==> src/rtl/upc_isa_pkg.sv <==
// rtl/upc_isa_pkg.sv - shared opcode constants, class helpers and hazard FSM state type
//
// Purpose: single source of truth for the opcode encodings the hazard logic
// decodes, the small classification functions built on them, and the state
// type of the hazard sequencer.
// Ports: none (package).
package upc_isa_pkg;

  localparam int OPC_W = 7;

  localparam logic [OPC_W-1:0] OP_NOP  = 7'h00;
  localparam logic [OPC_W-1:0] OP_MUL  = 7'h02;
  localparam logic [OPC_W-1:0] OP_LDW  = 7'h10;
  localparam logic [OPC_W-1:0] OP_LDB  = 7'h11;
  localparam logic [OPC_W-1:0] OP_STW  = 7'h12;
  localparam logic [OPC_W-1:0] OP_STB  = 7'h13;
  localparam logic [OPC_W-1:0] OP_BEQ  = 7'h30;
  localparam logic [OPC_W-1:0] OP_JUMP = 7'h31;

  // Forwarding select encodings for the execute-stage operand muxes.
  localparam logic [1:0] FWD_RF = 2'd0;
  localparam logic [1:0] FWD_M  = 2'd1;
  localparam logic [1:0] FWD_W  = 2'd2;

  typedef enum logic [1:0] {
    ST_RUN      = 2'd0,
    ST_MUL_WAIT = 2'd1,
    ST_MEM_WAIT = 2'd2
  } hazard_state_t;

  function automatic logic is_load(input logic [OPC_W-1:0] op);
    return (op == OP_LDW) || (op == OP_LDB);
  endfunction

  function automatic logic is_mem(input logic [OPC_W-1:0] op);
    return is_load(op) || (op == OP_STW) || (op == OP_STB);
  endfunction

  // Everything except bubbles, stores and control transfers produces a result.
  function automatic logic writes_reg(input logic [OPC_W-1:0] op);
    return !((op == OP_NOP) || (op == OP_STW) || (op == OP_STB) ||
             (op == OP_BEQ) || (op == OP_JUMP));
  endfunction

endpackage

==> src/rtl/hazard_fwd_mux.sv <==
// rtl/hazard_fwd_mux.sv - forwarding source compare for one execute operand
//
// Purpose: picks where one execute-stage operand comes from: register file,
// the M-stage result or the W-stage result. M wins over W because it is the
// younger producer. A load in M has no data yet, so it is never an M source.
// Ports:
//   i_src    in  execute source register index
//   i_m_dst  in  destination index of the instruction in M (0 = none)
//   i_m_load in  instruction in M is a load
//   i_w_dst  in  destination index of the instruction in W (0 = none)
//   o_sel    out 0 = regfile, 1 = M result, 2 = W result
module hazard_fwd_mux
  import upc_isa_pkg::*;
#(
  parameter int REG_IDX_W = 6
) (
  input  logic [REG_IDX_W-1:0] i_src,
  input  logic [REG_IDX_W-1:0] i_m_dst,
  input  logic                 i_m_load,
  input  logic [REG_IDX_W-1:0] i_w_dst,
  output logic [1:0]           o_sel
);

  logic w_src_live;
  logic w_m_hit;
  logic w_w_hit;

  // r0 is hardwired zero, so it never matches a producer.
  assign w_src_live = (i_src != '0);
  assign w_m_hit    = w_src_live && (i_src == i_m_dst) && !i_m_load;
  assign w_w_hit    = w_src_live && (i_src == i_w_dst);

  always_comb begin
    o_sel = FWD_RF;
    if (w_m_hit) begin
      o_sel = FWD_M;
    end else if (w_w_hit) begin
      o_sel = FWD_W;
    end
  end

endmodule

==> src/rtl/hazard_ctrl.sv <==
// rtl/hazard_ctrl.sv - pipeline hazard controller: stalls, bubbles, squashes and forwarding
//
// Purpose: control partner of the D->X and X->M pipeline registers. Tracks
// the destinations of instructions in M and W, selects execute operand
// forwarding, and sequences load-use, multiply and data-memory-wait stalls.
// Ports:
//   clock, reset_n                    pipeline clock, async active-low reset
//   d_opcode, d_src_reg_1/2           decode-stage opcode and sources
//   x_opcode, x_dst_reg, x_src_reg_1/2 execute-stage fields
//   x_branch_taken                    execute resolved a taken redirect
//   dmem_ready                        M-stage memory access completes
//   f_stall, d_stall, x_stall, m_stall hold PC / F->D / D->X / X->M
//   d2x_flush, f2d_flush              load a bubble into D->X / F->D
//   fwd_sel_1, fwd_sel_2              execute operand sources (0 RF, 1 M, 2 W)
module hazard_ctrl
  import upc_isa_pkg::*;
#(
  parameter int MUL_LATENCY = 3,
  parameter int REG_IDX_W   = 6
) (
  input  logic                 clock,
  input  logic                 reset_n,
  input  logic [OPC_W-1:0]     d_opcode,
  input  logic [REG_IDX_W-1:0] d_src_reg_1,
  input  logic [REG_IDX_W-1:0] d_src_reg_2,
  input  logic [OPC_W-1:0]     x_opcode,
  input  logic [REG_IDX_W-1:0] x_dst_reg,
  input  logic [REG_IDX_W-1:0] x_src_reg_1,
  input  logic [REG_IDX_W-1:0] x_src_reg_2,
  input  logic                 x_branch_taken,
  input  logic                 dmem_ready,
  output logic                 f_stall,
  output logic                 d_stall,
  output logic                 x_stall,
  output logic                 m_stall,
  output logic                 d2x_flush,
  output logic                 f2d_flush,
  output logic [1:0]           fwd_sel_1,
  output logic [1:0]           fwd_sel_2
);

  localparam int              CNT_W    = $clog2(MUL_LATENCY + 1);
  localparam logic [CNT_W-1:0] MUL_LOAD = CNT_W'(MUL_LATENCY - 1);
  localparam logic [CNT_W-1:0] CNT_ONE  = CNT_W'(1);

  hazard_state_t           r_state;
  hazard_state_t           r_prior;
  logic [CNT_W-1:0]        r_mul_cnt;
  logic [REG_IDX_W-1:0]    r_m_dst;
  logic [REG_IDX_W-1:0]    r_w_dst;
  logic                    r_m_load;
  logic                    r_m_mem;

  hazard_state_t           w_state_nxt;
  hazard_state_t           w_prior_nxt;
  hazard_state_t           w_eff_state;
  logic [CNT_W-1:0]        w_mul_cnt_nxt;
  logic                    w_mem_hold;
  logic                    w_load_use;
  logic                    w_mul_busy;
  logic                    w_f_stall;
  logic                    w_d_stall;
  logic                    w_x_stall;
  logic                    w_m_stall;
  logic                    w_d2x_flush;
  logic                    w_f2d_flush;

  // M-stage access not yet acknowledged: everything upstream must freeze.
  assign w_mem_hold = r_m_mem && !dmem_ready;

  // On the cycle memory releases, behave as the state we were parked from.
  assign w_eff_state = (r_state == ST_MEM_WAIT) ? r_prior : r_state;

  // A decode bubble reads no registers, so it cannot be a load-use consumer.
  assign w_load_use = is_load(x_opcode) && (x_dst_reg != '0) && (d_opcode != OP_NOP) &&
                      ((x_dst_reg == d_src_reg_1) || (x_dst_reg == d_src_reg_2));

  // X stays held while the decremented count is still non-zero, so the MUL
  // leaves X on the MUL_LATENCY-th cycle it has spent there.
  assign w_mul_busy = (r_mul_cnt > CNT_ONE);

  // State register.
  always_ff @(posedge clock or negedge reset_n) begin
    if (!reset_n) begin
      r_state   <= ST_RUN;
      r_prior   <= ST_RUN;
      r_mul_cnt <= '0;
    end else begin
      r_state   <= w_state_nxt;
      r_prior   <= w_prior_nxt;
      r_mul_cnt <= w_mul_cnt_nxt;
    end
  end

  // Next-state logic.
  always_comb begin
    w_state_nxt   = w_eff_state;
    w_prior_nxt   = r_prior;
    w_mul_cnt_nxt = r_mul_cnt;
    if (w_mem_hold) begin
      // Count is left untouched so a pending MUL resumes where it stopped.
      w_state_nxt = ST_MEM_WAIT;
      w_prior_nxt = w_eff_state;
    end else begin
      case (w_eff_state)
        ST_RUN: begin
          if ((x_opcode == OP_MUL) && !x_branch_taken) begin
            w_state_nxt   = ST_MUL_WAIT;
            w_mul_cnt_nxt = MUL_LOAD;
          end
        end
        ST_MUL_WAIT: begin
          if (w_mul_busy) begin
            w_mul_cnt_nxt = r_mul_cnt - CNT_ONE;
          end else begin
            w_state_nxt   = ST_RUN;
            w_mul_cnt_nxt = '0;
          end
        end
        default: begin
          w_state_nxt   = ST_RUN;
          w_mul_cnt_nxt = '0;
        end
      endcase
    end
  end

  // Output logic. Redirect is checked before any RUN-state stall so that a
  // squash never coincides with a held D->X register.
  always_comb begin
    w_f_stall   = 1'b0;
    w_d_stall   = 1'b0;
    w_x_stall   = 1'b0;
    w_m_stall   = 1'b0;
    w_d2x_flush = 1'b0;
    w_f2d_flush = 1'b0;
    if (w_mem_hold) begin
      w_f_stall = 1'b1;
      w_d_stall = 1'b1;
      w_x_stall = 1'b1;
      w_m_stall = 1'b1;
    end else begin
      case (w_eff_state)
        ST_RUN: begin
          if (x_branch_taken) begin
            w_f2d_flush = 1'b1;
            w_d2x_flush = 1'b1;
          end else if (x_opcode == OP_MUL) begin
            w_f_stall = 1'b1;
            w_d_stall = 1'b1;
            w_x_stall = 1'b1;
          end else if (w_load_use) begin
            w_f_stall   = 1'b1;
            w_d_stall   = 1'b1;
            w_d2x_flush = 1'b1;
          end
        end
        ST_MUL_WAIT: begin
          w_f_stall = w_mul_busy;
          w_d_stall = w_mul_busy;
          w_x_stall = w_mul_busy;
        end
        default: begin
          w_f_stall = 1'b0;
        end
      endcase
    end
  end

  assign f_stall   = reset_n & w_f_stall;
  assign d_stall   = reset_n & w_d_stall;
  assign x_stall   = reset_n & w_x_stall;
  assign m_stall   = reset_n & w_m_stall;
  assign d2x_flush = reset_n & w_d2x_flush;
  assign f2d_flush = reset_n & w_f2d_flush;

  // M/W destination tracking. A held X stage sends a bubble into M.
  always_ff @(posedge clock or negedge reset_n) begin
    if (!reset_n) begin
      r_m_dst  <= '0;
      r_w_dst  <= '0;
      r_m_load <= 1'b0;
      r_m_mem  <= 1'b0;
    end else if (!w_m_stall) begin
      if (w_x_stall) begin
        r_m_dst  <= '0;
        r_m_load <= 1'b0;
        r_m_mem  <= 1'b0;
      end else begin
        r_m_dst  <= writes_reg(x_opcode) ? x_dst_reg : '0;
        r_m_load <= is_load(x_opcode);
        r_m_mem  <= is_mem(x_opcode);
      end
      r_w_dst <= r_m_dst;
    end
  end

  hazard_fwd_mux #(.REG_IDX_W(REG_IDX_W)) u_fwd_1 (
    .i_src    (x_src_reg_1),
    .i_m_dst  (r_m_dst),
    .i_m_load (r_m_load),
    .i_w_dst  (r_w_dst),
    .o_sel    (fwd_sel_1)
  );

  hazard_fwd_mux #(.REG_IDX_W(REG_IDX_W)) u_fwd_2 (
    .i_src    (x_src_reg_2),
    .i_m_dst  (r_m_dst),
    .i_m_load (r_m_load),
    .i_w_dst  (r_w_dst),
    .o_sel    (fwd_sel_2)
  );

endmodule
==> config.mk <==
export PLATFORM = asap7
export DESIGN_NAME = hazard_ctrl
export DESIGN_NICKNAME = d
export VERILOG_FILES = /design/src/rtl/upc_isa_pkg.sv /design/src/rtl/hazard_fwd_mux.sv /design/src/rtl/hazard_ctrl.sv
export SDC_FILE = /design/constraint.sdc
export NUM_CORES = 1
export LEC_CHECK = 0
export ABC_AREA = 0
export BUFFER_PORTS_ARGS = -buffer_cell BUFx2_ASAP7_75t_R
export CORE_MARGIN = 3
export CORE_UTILIZATION = 48
export CORNER = TC
export CTS_BUF_LIST = BUFx8_ASAP7_75t_R
export DETAILED_ROUTE_END_ITERATION = 10
export PLACE_DENSITY = 0.84
export SLEW_MARGIN = 20
export SYNTH_ARGS = -nofsm -noshare
export SYNTH_HDL_FRONTEND = slang
export SYNTH_SLANG_ARGS = --single-unit
==> constraint.sdc <==
# times in ps, capacitances in fF
create_clock -name clock -period 770 [get_ports clock]
set_input_delay 192.5 -clock clock [delete_from_list [all_inputs] [get_ports clock]]
set_output_delay 192.5 -clock clock [all_outputs]
set_load 2 [all_outputs]
## Word-level counts from Yosys, hierarchy flattened

Index checks and enable logic that the tools add are counted.

- Register bits after elaboration: 20
- Input port bits: 48
- Logic and storage cells: 93

- Add/sub/neg operators: 1
- $lt $le $gt $ge: 1
- Equality and inequality tests: 16
- Mux-type cells: 33
- Bitwise logic cells: 6
- Reductions and logical operators: 29

Operators with widths:

| kind | count |
|---|---|
| == test 6 bit | 6 |
| == test 7 x 5 -> 1 bit, second input constant | 4 |
| 2-to-1 mux 2 bit | 10 |
| nonzero test 6 bit | 3 |
| 2-to-1 mux 1 bit | 17 |
| == test 7 x 6 -> 1 bit, second input constant | 2 |
| 2-to-1 mux 6 bit | 2 |
| logical AND 1 bit | 11 |
| logical OR 1 bit | 8 |
| one-hot mux 2 bit (2 select lines) | 2 |
| == test 7 x 2 -> 1 bit, second input constant | 1 |
| logical NOT 7 bit | 1 |
| nonzero test 7 bit | 1 |
| AND 1 bit | 5 |
| one-hot mux 1 bit (2 select lines) | 2 |
| logical NOT 1 bit | 3 |
| == test 2 x 1 -> 1 bit, second input constant | 1 |
| == test 2 bit, second input constant | 1 |
| > comparator 2 x 1 -> 1 bit, second input constant | 1 |
| logical NOT 2 bit | 1 |
| inequality test 2 bit, second input constant | 1 |
| AND reduction 2 bit | 1 |
| subtractor 2 x 1 -> 2 bit, second input constant | 1 |
| NOT 1 bit | 1 |

## Longest topological paths before layout

Gate-level depths: netlist (run 1).

- Depth after elaboration: 11
- Mapped depth: 6
- Gate-level depth less buffers: 5

## Cells and area by module

From an unflattened synthesis (run 1), not the netlist that was laid out.

- Cell total of the unflattened synthesis: 175
- Area, all modules: 24.990 um^2

Modules (own cells, without submodules):

| module | instances | cells each | area an instance (um^2) | sequential area each (um^2) |
|---|---|---|---|---|
| hazard_ctrl | 1 | 133 | 18.633 | 7.582 |
| hazard_fwd_mux | 2 | 21 | 3.178 | 0.000 |

## Worst setup path after synthesis (run 1)

Ideal clock, no wire load.

- Path kind: in2out
- Start point: in x_opcode[5]
- End point: out f_stall
- Arrival time: 390.7 ps
- Path slack: 186.8 ps
- Stages on the path: 6
- Buffers on the path: 1
- Cell sequence: OR4x1 OR5x1 NOR2x1 OR3x1 OA21x2 BUFx2

- Longest elaborated chain between the ends: 11
- Elaborated cells on any way between the ends: 13

RTL lines:

| what | line | text |
|---|---|---|
| start: declaration | hazard_ctrl.sv:26 | `input logic [OPC_W-1:0] x_opcode,` |
| == test 7 x 5 -> 1 bit | upc_isa_pkg.sv:32 | `return (op == OP_LDW) \|\| (op == OP_LDB);` |
| logical OR 1 bit | upc_isa_pkg.sv:32 |  |
| logical AND 1 bit (3 in series) | hazard_ctrl.sv:75 | `assign w_load_use = is_load(x_opcode) && (x_dst_reg != '0) && (d_opcode != OP_NOP) &&` |
| 2-to-1 mux 1 bit | -- |  |
| 2-to-1 mux 1 bit (*) (2 in series) | -- |  |
| one-hot mux 1 bit (2 select lines) (*) | -- |  |
| 2-to-1 mux 1 bit (*) | -- |  |
| AND 1 bit (*) | -- |  |
| end: declaration | hazard_ctrl.sv:32 | `output logic f_stall,` |

Every way passes the cells marked *; elsewhere a longest branch is shown, timed or not.

## Worst setup path after layout (run 1)

- Start point: in x_opcode[5]
- End point: out f_stall

- Longest elaborated chain between the ends: 11
- Elaborated cells on any way between the ends: 13

RTL lines:

| what | line | text |
|---|---|---|
| == test 7 x 5 -> 1 bit | upc_isa_pkg.sv:32 |  |
| logical OR 1 bit | upc_isa_pkg.sv:32 |  |
| logical AND 1 bit (3 in series) | hazard_ctrl.sv:75 |  |
| 2-to-1 mux 1 bit | hazard_ctrl.sv:152 | `end else if (w_load_use) begin` |
| 2-to-1 mux 1 bit (*) | hazard_ctrl.sv:148 | `end else if (x_opcode == OP_MUL) begin` |
| 2-to-1 mux 1 bit (*) | hazard_ctrl.sv:145 | `if (x_branch_taken) begin` |
| one-hot mux 1 bit (2 select lines) (*) | hazard_ctrl.sv:143 | `case (w_eff_state)` |
| 2-to-1 mux 1 bit (*) | hazard_ctrl.sv:137 | `if (w_mem_hold) begin` |
| AND 1 bit (*) | hazard_ctrl.sv:170 | `assign f_stall = reset_n & w_f_stall;` |

Marks and branches as above.

==> run_results.csv, run 1 <==
group,metric,value,unit
detailed_routing,routed_wl,568,um
final_layout,final_area,29.8,sq um
placed_design,dp_hpwl,506,um
clock_network,root_buffer,"BUFx8",
die,initial_core_util,51.7,%
detailed_routing,wl_per_cell,1.99,um
die,ioPinCount,58,
worst_setup_path,arrival,417,ps
logic_synthesis,synthesis.area,23.1,sq um
sta,rsz0062_at_grt,"no",
logic_synthesis,synth_top_area_share,32.8,%
pwr,p_per_area,3260,mW/mm^2
detailed_routing,dr.first_iter.drc_count,43,
detailed_routing,drt_pass1_iterations,4,
worst_setup_path,crit_top_cell,"BUFx2",
sta,finalHoldViolCount,0,
worst_setup_path,rrSetupSlack,538,ps
final_layout,layout_common_cells,"BUFx2, XOR2x2, DFFASRHQNx1, TIEHIx1",
status,status,"complete, no violations",
pwr,p_leak,21.6,nW
sta,skew,2.38,ps
pwr,p_comb_share,35.8,%
clock_network,cts_tree,"built",
placed_design,place_ws,162,ps
min_path,hp-class,"flop to flop",
placed_design,portBuffers,57,
clock_network,cts.clk_slew.worst_paths,16,ps
clock_network,cts_buffers,3,
sta,maxSlewViolCount,0,
logic_synthesis,ys_ff_latch,20,
logic_synthesis,ys_types,27,
sta,slew_headroom,65.5,%
final_layout,fill_cells,242,
logic_synthesis,yosysSeqAreaShare,32.8,%
global_routing,grt_pass1_vias,1724,
logic_synthesis,synthAdderAreaFrac,0,%
die,die-area,167,sq um
logic_synthesis,synth_flop_cell,"DFFASRHQNx1",
flow_run,maxCapViolCount,0,
logic_synthesis,synthSimpleGateAreaFrac,22.0,%
worst_setup_path,max_stage_delay,64,ps
logic_synthesis,synth_comb_area_leader,"XOR/XNOR gates",
sta,fmax,1640,MHz
logic_synthesis,yosys.area.top_type,"DFFASRHQNx1",
sta,finalCritPeriodShare,79.2,%
detailed_routing,num_vias,1734,
sta,setup_violations,0,
die,die_x,12.9,um
worst_setup_path,start_kind,"primary input",
final_layout,drive_gt1_share,53.4,%
worst_setup_path,cpMaxStageDelayCell,"OR5x1",
pwr,p_sw,28.4,uW
final_layout,antenna_cells,0,
logic_synthesis,synth_area_per_cell,0.141,sq um
clock_network,h-tree-depth,1,
worst_setup_path,end_kind,"output pin",
pwr,p_seq_share,36.0,%
detailed_routing,routed_via_density,6.06,
clock_network,ctsHoldBuffers,0,
final_layout,nets,287,
global_routing,grt_overflow,0,
final_layout,final_common_cell,"BUFx2",
logic_synthesis,synthXorXnorAreaFrac,23.6,%
clock_network,cts_setup_buffers,0,
worst_setup_path,r2r-end,"r_m_mem$_DFFE_PN0N_",
global_routing,grt_max_degree,29,
sta,setup_ws,160,ps
die,die_h,12.9,um
sta,finalCriticalPeriod,610,ps
global_routing,globalRouteTotalUtil,4.19,%
pwr,switching_share,29.2,%
clock_network,cts-resized-gates,0,
logic_synthesis,ys_top_cells_by_area,"DFFASRHQNx1, XOR2x2, XNOR2x2, OA21x2, AND4x1",
worst_setup_path,crit_required,578,ps
pwr,p_int,68.8,uW
worst_setup_path,ff2ff_path_depth,5,
die,core,44.8,sq um
sta,tightest_slew,110,ps
logic_synthesis,syn_inst,164,
sta,fin_setup_tns,0,ps
worst_setup_path,worst-setup-path-type,"primary input to output pin",
clock_network,clock_latency,45,ps
die,num_rows,24,
worst_setup_path,crit_chain,"BUFx2 -> OR4x1 -> OR5x1 -> NOR2x1 -> OR3x1 -> OA21x2 -> BUFx2",
min_path,hold-path-endpoint,"r_mul_cnt[1]$_DFFE_PN0P_",
worst_setup_path,critical_path.max_fanout,4,
global_routing,grt_pass1_wl,878,um
placed_design,dpl_cell_area,29.1,sq um
logic_synthesis,async_flop_share,100,%
placed_design,gp_congestion,0.546,
pwr,ir_drop,0.874,mV
clock_network,cts_buffer_depth,2,
pwr,clkPwrFrac,28.3,%
clock_network,cts.sinks,20,
detailed_routing,ant_nets,0,
logic_synthesis,yosys_warnings,1,
min_path,hold_depth,1,
min_path,min_from,"r_mul_cnt[1]$_DFFE_PN0P_",
worst_setup_path,reg2reg_from,"r_state[1]$_DFF_PN0_",
logic_synthesis,synth_compound_area_share,16.7,%
final_layout,area_delta_synth_final,28.7,%
detailed_routing,drc,0,
-- per-stage QoR --
step	total power [mW]	std cells	hold WS, ps	util (%)
after global placement	0.0699	282	67.1	64.9
after detailed placement	0.0704	282	68.1	64.9
final	0.0972	286	67.9	66.5
after floorplan	0.0609	183	63.5	-
after CTS	0.0975	286	67.7	66.5
after global routing	0.101	286	69.6	66.5
-- layout make-up --
class	count	area, sq um	area share [%]
multi-input cells	122	14.4	48.4
flip-flops and latches	20	7.58	25.5
tie cells	20	0.875	2.94
inverters	15	0.671	2.25
repair buffers	57	4.16	14.0
well taps	48	1.40	4.70
clock buffers	4	0.700	2.35
-- sequential cells by signal (all words and copies together), names as in the netlist --
signal     count
r_m_mem        1
r_prior        2
r_m_load       1
r_m_dst        6
r_mul_cnt      2
r_state        2
r_w_dst        6
-- synth_stat cells, types with 6 or more instances --
cell          n
XNOR2x2      12
AND2x2        7
AND4x1       11
OA21x2       14
DFFASRHQNx1  20
INVx1        14
NOR2x1        7
NAND2x1      10
XOR2x2       22
OR4x1         6
AO22x2        6
BUFx2         6
-- routing by layer --
layer	routed length (um)	part of all wire [%]	up-vias	GRT usage, %
M1	-	-	697	-
M2	178	31	915	7.23
M3	212	37	102	6.28
M4	135	24	20	5.16
M5	41	7.2	0	2.56
M6	0	0	0	0
M7	0	0	-	0
-- cells by family after synthesis --
kind of cell,count (synthesis)
and+or+nand+nor,54
AOI/OAI and AO/OA,34
xor gates and xnor gates,34
buffers and inverters,21
DFF,20
other,1
-- power groups by stage --
stage | sequential, mW | combinational (mW) | clock [mW]
global route | 0.0353 | 0.0365 | 0.0288
detailed placement | 0.0355 | 0.0349 | 0
floorplan | 0.0346 | 0.0263 | 0
global placement | 0.0354 | 0.0344 | 0
CTS | 0.0350 | 0.0349 | 0.0276
finish | 0.0350 | 0.0348 | 0.0275
-- how the worst max path moves through the flow --
| stage | cells after the start | slack (ps) | from | end |
|---|---|---|---|---|
| after CTS | 7 | 161 | x_opcode[5] | f_stall |
| after global placement | 7 | 165 | x_opcode[5] | d_stall |
| after detailed placement | 7 | 162 | x_opcode[5] | f_stall |
| after global routing | 7 | 155 | x_opcode[5] | f_stall |
| after floorplan | 6 | 187 | x_opcode[5] | f_stall |
| final | 7 | 160 | x_opcode[5] | f_stall |
-- worst max-delay path: cells and delay by family --
family / cells / cell delay, ps
AOI/OAI and AO/OA: 1 / 28
and+or+nand+nor: 4 / 156
buffers and inverters: 2 / 40
Note: power is estimated with default switching activity, not from simulation.
==> inputs of run 2 (changes only) <==
==> constraint.sdc (replaced) <==
# times in ps, capacitances in fF
create_clock -name clock -period 600 [get_ports clock]
set_input_delay 150 -clock clock [delete_from_list [all_inputs] [get_ports clock]]
set_output_delay 150 -clock clock [all_outputs]
set_load 2 [all_outputs]
==> run 2 against run 1 <==
Die area stayed put. Combinational power rose by 28%. Clock skew decreased by 0.18 ps. Cell count increased by 0.35%. Non-clock buffer count rose by 1. Total power up 24%. Clock-buffer cell count decreased by 1. Setup slack got worse by 84 ps. Core utilization is essentially flat. Clock power up 13%. Wire length is 0.35% higher. Via count rose by 2.9%. Largest cell class unchanged. Highest routed layer unchanged.
==> run_results.csv, run 2 (synthesis results as in run 1) <==
group,metric,value,unit
final_layout,antenna_cells,0,
sta,slew_headroom,68.3,%
sta,maxSlewViolCount,0,
die,die-area,167,sq um
sta,finalCriticalPeriod,524,ps
die,ioPinCount,58,
die,core,44.8,sq um
sta,setup_ws,75.6,ps
placed_design,portBuffers,57,
worst_setup_path,arrival,374,ps
clock_network,h-tree-depth,1,
global_routing,grt_pass1_vias,1769,
final_layout,multi_input_area,14.4,sq um
final_layout,drive_gt1_share,53.6,%
clock_network,cts.clk_slew.worst_paths,16,ps
clock_network,cts_buffers,3,
die,initial_core_util,51.7,%
detailed_routing,dr.first_iter.drc_count,24,
worst_setup_path,crit_required,450,ps
detailed_routing,num_vias,1784,
sta,rsz0062_at_grt,"no",
status,status,"complete, no violations",
pwr,p_leak,21.6,nW
clock_network,cts_tree,"built",
detailed_routing,routed_via_density,6.22,
pwr,p_per_area,4050,mW/mm^2
sta,fin_setup_tns,0,ps
min_path,hp-class,"flop to flop",
sta,tightest_slew,101,ps
clock_network,cts.sinks,20,
clock_network,cts-resized-gates,0,
detailed_routing,drt_pass1_iterations,4,
placed_design,gp_congestion,0.545,
worst_setup_path,rrSetupSlack,368,ps
placed_design,dpl_cell_area,29.2,sq um
detailed_routing,ant_nets,0,
sta,fmax,1910,MHz
global_routing,grt_overflow,0,
detailed_routing,wl_per_cell,1.99,um
global_routing,grt_pass1_wl,898,um
clock_network,cts_buffer_depth,2,
placed_design,dp_hpwl,506,um
worst_setup_path,critical_path.max_fanout,4,
final_layout,final_common_cell,"BUFx2",
sta,finalHoldViolCount,0,
final_layout,layout_common_cells,"BUFx2, XOR2x2, DFFASRHQNx1, TIEHIx1",
global_routing,grt_max_degree,28,
worst_setup_path,end_kind,"output pin",
sta,finalCritPeriodShare,87.4,%
flow_run,maxCapViolCount,0,
clock_network,clock_latency,46,ps
placed_design,place_ws,76.5,ps
final_layout,seqCellArea,7.58,sq um
worst_setup_path,worst-setup-path-type,"primary input to output pin",
pwr,ir_drop,1.20,mV
sta,setup_violations,0,
final_layout,nets,288,
global_routing,globalRouteTotalUtil,4.26,%
worst_setup_path,start_kind,"primary input",
die,die_x,12.9,um
clock_network,cts_setup_buffers,0,
final_layout,fill_cells,239,
final_layout,largestRegisters,"r_m_dst x6, r_w_dst x6",
detailed_routing,drc,0,
die,die_h,12.9,um
clock_network,root_buffer,"BUFx8",
final_layout,final_area,29.8,sq um
clock_network,ctsHoldBuffers,0,
detailed_routing,routed_wl,570,um
final_layout,area_delta_synth_final,28.7,%
sta,skew,2.20,ps
die,num_rows,24,
-- run 2: worst paths after layout --
kind	startpoint	end	depth (start not counted)
min in group asynchronous	reset_n	r_mul_cnt[0]$_DFFE_PN0P_	1
worst max-delay path	x_opcode[5]	d_stall	7
max in group asynchronous	reset_n	r_w_dst[4]$_DFFE_PN0N_	1
worst min register to register	r_mul_cnt[1]$_DFFE_PN0P_	r_mul_cnt[1]$_DFFE_PN0P_	1
worst min-delay path	r_mul_cnt[1]$_DFFE_PN0P_	r_mul_cnt[1]$_DFFE_PN0P_	1
worst max register to register	r_state[1]$_DFF_PN0_	r_m_mem$_DFFE_PN0N_	5
-- run 2: final cells by class --
class                           count  area share, %
Inverter                           15           2.25
Tie cell                           20           2.94
Timing Repair Buffer               58           14.3
Clock buffer                        3           1.76
Clock inverter                      1          0.245
Tap cell                           48           4.70
Multi-Input combinational cell    122           48.4
Sequential cell                    20           25.5
-- run 2: per-layer routing --
layer | GRT usage (%) | wire (um) | vias up
M2 | 7.23 | 169 | 947
M4 | 5.14 | 143 | 25
M6 | 0 | 0 | 0
M1 | - | - | 699
M3 | 6.55 | 211 | 113
M5 | 2.61 | 46 | 0
M7 | 0 | 0 | -
-- run 2: worst max-delay path, stage by stage --
cell and delay (ps):
BUFx2 18, OR4x1 46, OR5x1 64, NOR2x1 18, OR3x1 27, OA21x2 27, BUFx2 22
-- run 2: metrics by stage --
step           total power, mW  hold slack [ps]  util, %  std cells
6_report                 0.121             67.2     66.5        287
5_1_grt                  0.124             68.8     66.5        287
4_1_cts                  0.121             66.7     66.5        287
3_5_place_dp            0.0902             67.1     65.1        283
3_3_place_gp            0.0897             67.1     65.1        283
2_1_floorplan           0.0782             63.5        -        183
-- run 2: power by group --
group	leakage, nW	internal (mW)	total (mW)	switching [mW]
registers	3.36	0.0378	0.0449	0.00710
clock network	0.793	0.0177	0.0310	0.0133
logic	17.5	0.0280	0.0447	0.0167
total	21.6	0.0834	0.121	0.0371
==> inputs of run 3 (changes only) <==
--- a/config.mk
+++ b/config.mk
@@ -13,6 +13,7 @@
 export CTS_BUF_LIST = BUFx8_ASAP7_75t_R
 export DETAILED_ROUTE_END_ITERATION = 10
 export PLACE_DENSITY = 0.84
+export REMOVE_ABC_BUFFERS = 1
 export SLEW_MARGIN = 20
 export SYNTH_ARGS = -nofsm -noshare
 export SYNTH_HDL_FRONTEND = slang
==> run 3 against run 2 <==
Setup slack improved by 2.1 ps. Sequential cell count stayed put. Critical path depth stayed put. Register-to-register slack got worse by 2 ps. Die area did not move. Worst hold slack better by 0.26 ps. Combinational power about the same. Cell count unchanged. Via count fell by 2.3%. Largest power group unchanged.
==> run_results.csv, run 3 (synthesis results as in run 1) <==
group,metric,value,unit
status,status,"complete, no violations",
clock_network,cts_tree,"built",
clock_network,cts.sinks,20,
clock_network,cts_buffer_depth,2,
sta,skew,2.00,ps
final_layout,multi_input_area,14.4,sq um
clock_network,cts-resized-gates,0,
sta,rsz0062_at_grt,"no",
detailed_routing,wl_per_cell,1.92,um
worst_setup_path,worst-setup-path-type,"primary input to output pin",
clock_network,h-tree-depth,1,
sta,fin_setup_tns,0,ps
final_layout,nets,288,
pwr,ir_drop,1.10,mV
worst_setup_path,crit_top_cell,"BUFx2",
detailed_routing,drc,0,
clock_network,cts_buffers,3,
detailed_routing,num_vias,1743,
sta,slew_headroom,67.4,%
global_routing,grt_max_degree,28,
worst_setup_path,path_buf_inv,2,
worst_setup_path,cpMaxStageDelayCell,"OR5x1",
clock_network,cts_setup_buffers,0,
global_routing,globalRouteTotalUtil,4.10,%
final_layout,final_common_cell,"BUFx2",
worst_setup_path,r2r-end,"r_m_dst[1]$_DFFE_PN0N_",
sta,maxSlewViolCount,0,
final_layout,seqCellArea,7.58,sq um
worst_setup_path,crit_chain,"BUFx2 -> OR4x1 -> OR5x1 -> NOR2x1 -> OR3x1 -> OA21x2 -> BUFx2",
detailed_routing,drt_pass1_iterations,3,
worst_setup_path,rrSetupSlack,365,ps
final_layout,layout_common_cells,"BUFx2, XOR2x2, DFFASRHQNx1, TIEHIx1",
sta,tightest_slew,104,ps
clock_network,clock_latency,45,ps
detailed_routing,routed_wl,550,um
sta,fmax,1910,MHz
final_layout,antenna_cells,0,
min_path,hp-class,"flop to flop",
detailed_routing,routed_via_density,6.07,
sta,finalCritPeriodShare,87.0,%
global_routing,grt_pass1_vias,1713,
sta,finalCriticalPeriod,522,ps
die,die-area,167,sq um
die,initial_core_util,51.7,%
clock_network,cts.clk_slew.worst_paths,15,ps
placed_design,gp_congestion,0.549,
worst_setup_path,reg2reg_from,"r_state[1]$_DFF_PN0_",
global_routing,grt_overflow,0,
sta,finalHoldViolCount,0,
worst_setup_path,ff2ff_path_depth,5,
pwr,p_leak,21.8,nW
final_layout,largestRegisters,"r_m_dst x6, r_w_dst x6",
clock_network,ctsHoldBuffers,0,
worst_setup_path,startpoint,"x_opcode[5]",
worst_setup_path,crit_required,450,ps
die,die_h,12.9,um
worst_setup_path,start_kind,"primary input",
worst_setup_path,max_stage_delay,64,ps
final_layout,fill_cells,254,
worst_setup_path,arrival,372,ps
worst_setup_path,cp_top_family,"simple AND/OR/NAND/NOR gates",
flow_run,maxCapViolCount,0,
sta,setup_violations,0,
detailed_routing,dr.first_iter.drc_count,42,
die,ioPinCount,58,
die,num_rows,24,
worst_setup_path,crit_cells,7,
worst_setup_path,endpoint,"f_stall",
global_routing,grt_pass1_wl,857,um
worst_setup_path,end_kind,"output pin",
die,core,44.8,sq um
placed_design,portBuffers,57,
die,die_x,12.9,um
final_layout,area_delta_synth_final,29.1,%
placed_design,dp_hpwl,492,um
pwr,total_power,124,uW
final_layout,drive_gt1_share,53.6,%
detailed_routing,ant_nets,0,
clock_network,root_buffer,"BUFx8",
pwr,p_per_area,4160,mW/mm^2
worst_setup_path,critical_path.max_fanout,4,
==> run 3: cell types whose count changed in the layout (fill, tap and decap cells not counted) <==
cell / before / now
BUFx8: 3 / 4
INVx3: 1 / 0
==> run 3: routing by layer <==
layer	vias up	track usage, %	wire length [um]
M7	-	0	0
M6	0	0	0
M5	0	2.13	38
M4	24	5.02	139
M3	105	5.97	195
M2	915	7.59	177
M1	699	-	-
==> run 3: final cells by class <==
cell class              count  share of cell area [%]
repair buffers             58                    14.2
clock buffers               4                    2.34
inverters                  15                    2.24
tie cells                  20                    2.93
flip-flops and latches     20                    25.4
multi-input cells         122                    48.2
well taps                  48                    4.69
==> run 3: worst min-delay path by stage <==
stage	from	end	slack, ps	cells after the start
finish	r_mul_cnt[1]$_DFFE_PN0P_	r_mul_cnt[1]$_DFFE_PN0P_	67	1
global route	r_mul_cnt[1]$_DFFE_PN0P_	r_mul_cnt[1]$_DFFE_PN0P_	69	1
CTS	r_mul_cnt[1]$_DFFE_PN0P_	r_mul_cnt[1]$_DFFE_PN0P_	67	1
detailed placement	r_mul_cnt[1]$_DFFE_PN0P_	r_mul_cnt[1]$_DFFE_PN0P_	67	1
global placement	r_mul_cnt[1]$_DFFE_PN0P_	r_mul_cnt[1]$_DFFE_PN0P_	67	1
floorplan	r_mul_cnt[1]$_DFFE_PN0P_	r_mul_cnt[1]$_DFFE_PN0P_	64	1
==> run 3: stage by stage <==
stage / setup WS (ps) / util, % / cell area (sq um) / cells / hold slack, ps
after detailed placement: 77.9 / 65.1 / 29.2 / 283 / 67.0
after CTS: 77.7 / 66.7 / 29.9 / 287 / 66.9
after floorplan: 121 / - / 23.5 / 177 / 63.5
final: 77.8 / 66.7 / 29.9 / 287 / 67.4
after global placement: 80.5 / 65.1 / 29.2 / 283 / 66.7
after global routing: 69.5 / 66.7 / 29.9 / 287 / 69.5
==> run 3: power breakdown <==
group / leakage [nW] / switching, mW / total, mW / internal, mW
Sequential: 3.36 / 0.00700 / 0.0448 / 0.0378
Combinational: 17.5 / 0.0166 / 0.0446 / 0.0280
Clock: 0.955 / 0.0124 / 0.0350 / 0.0226
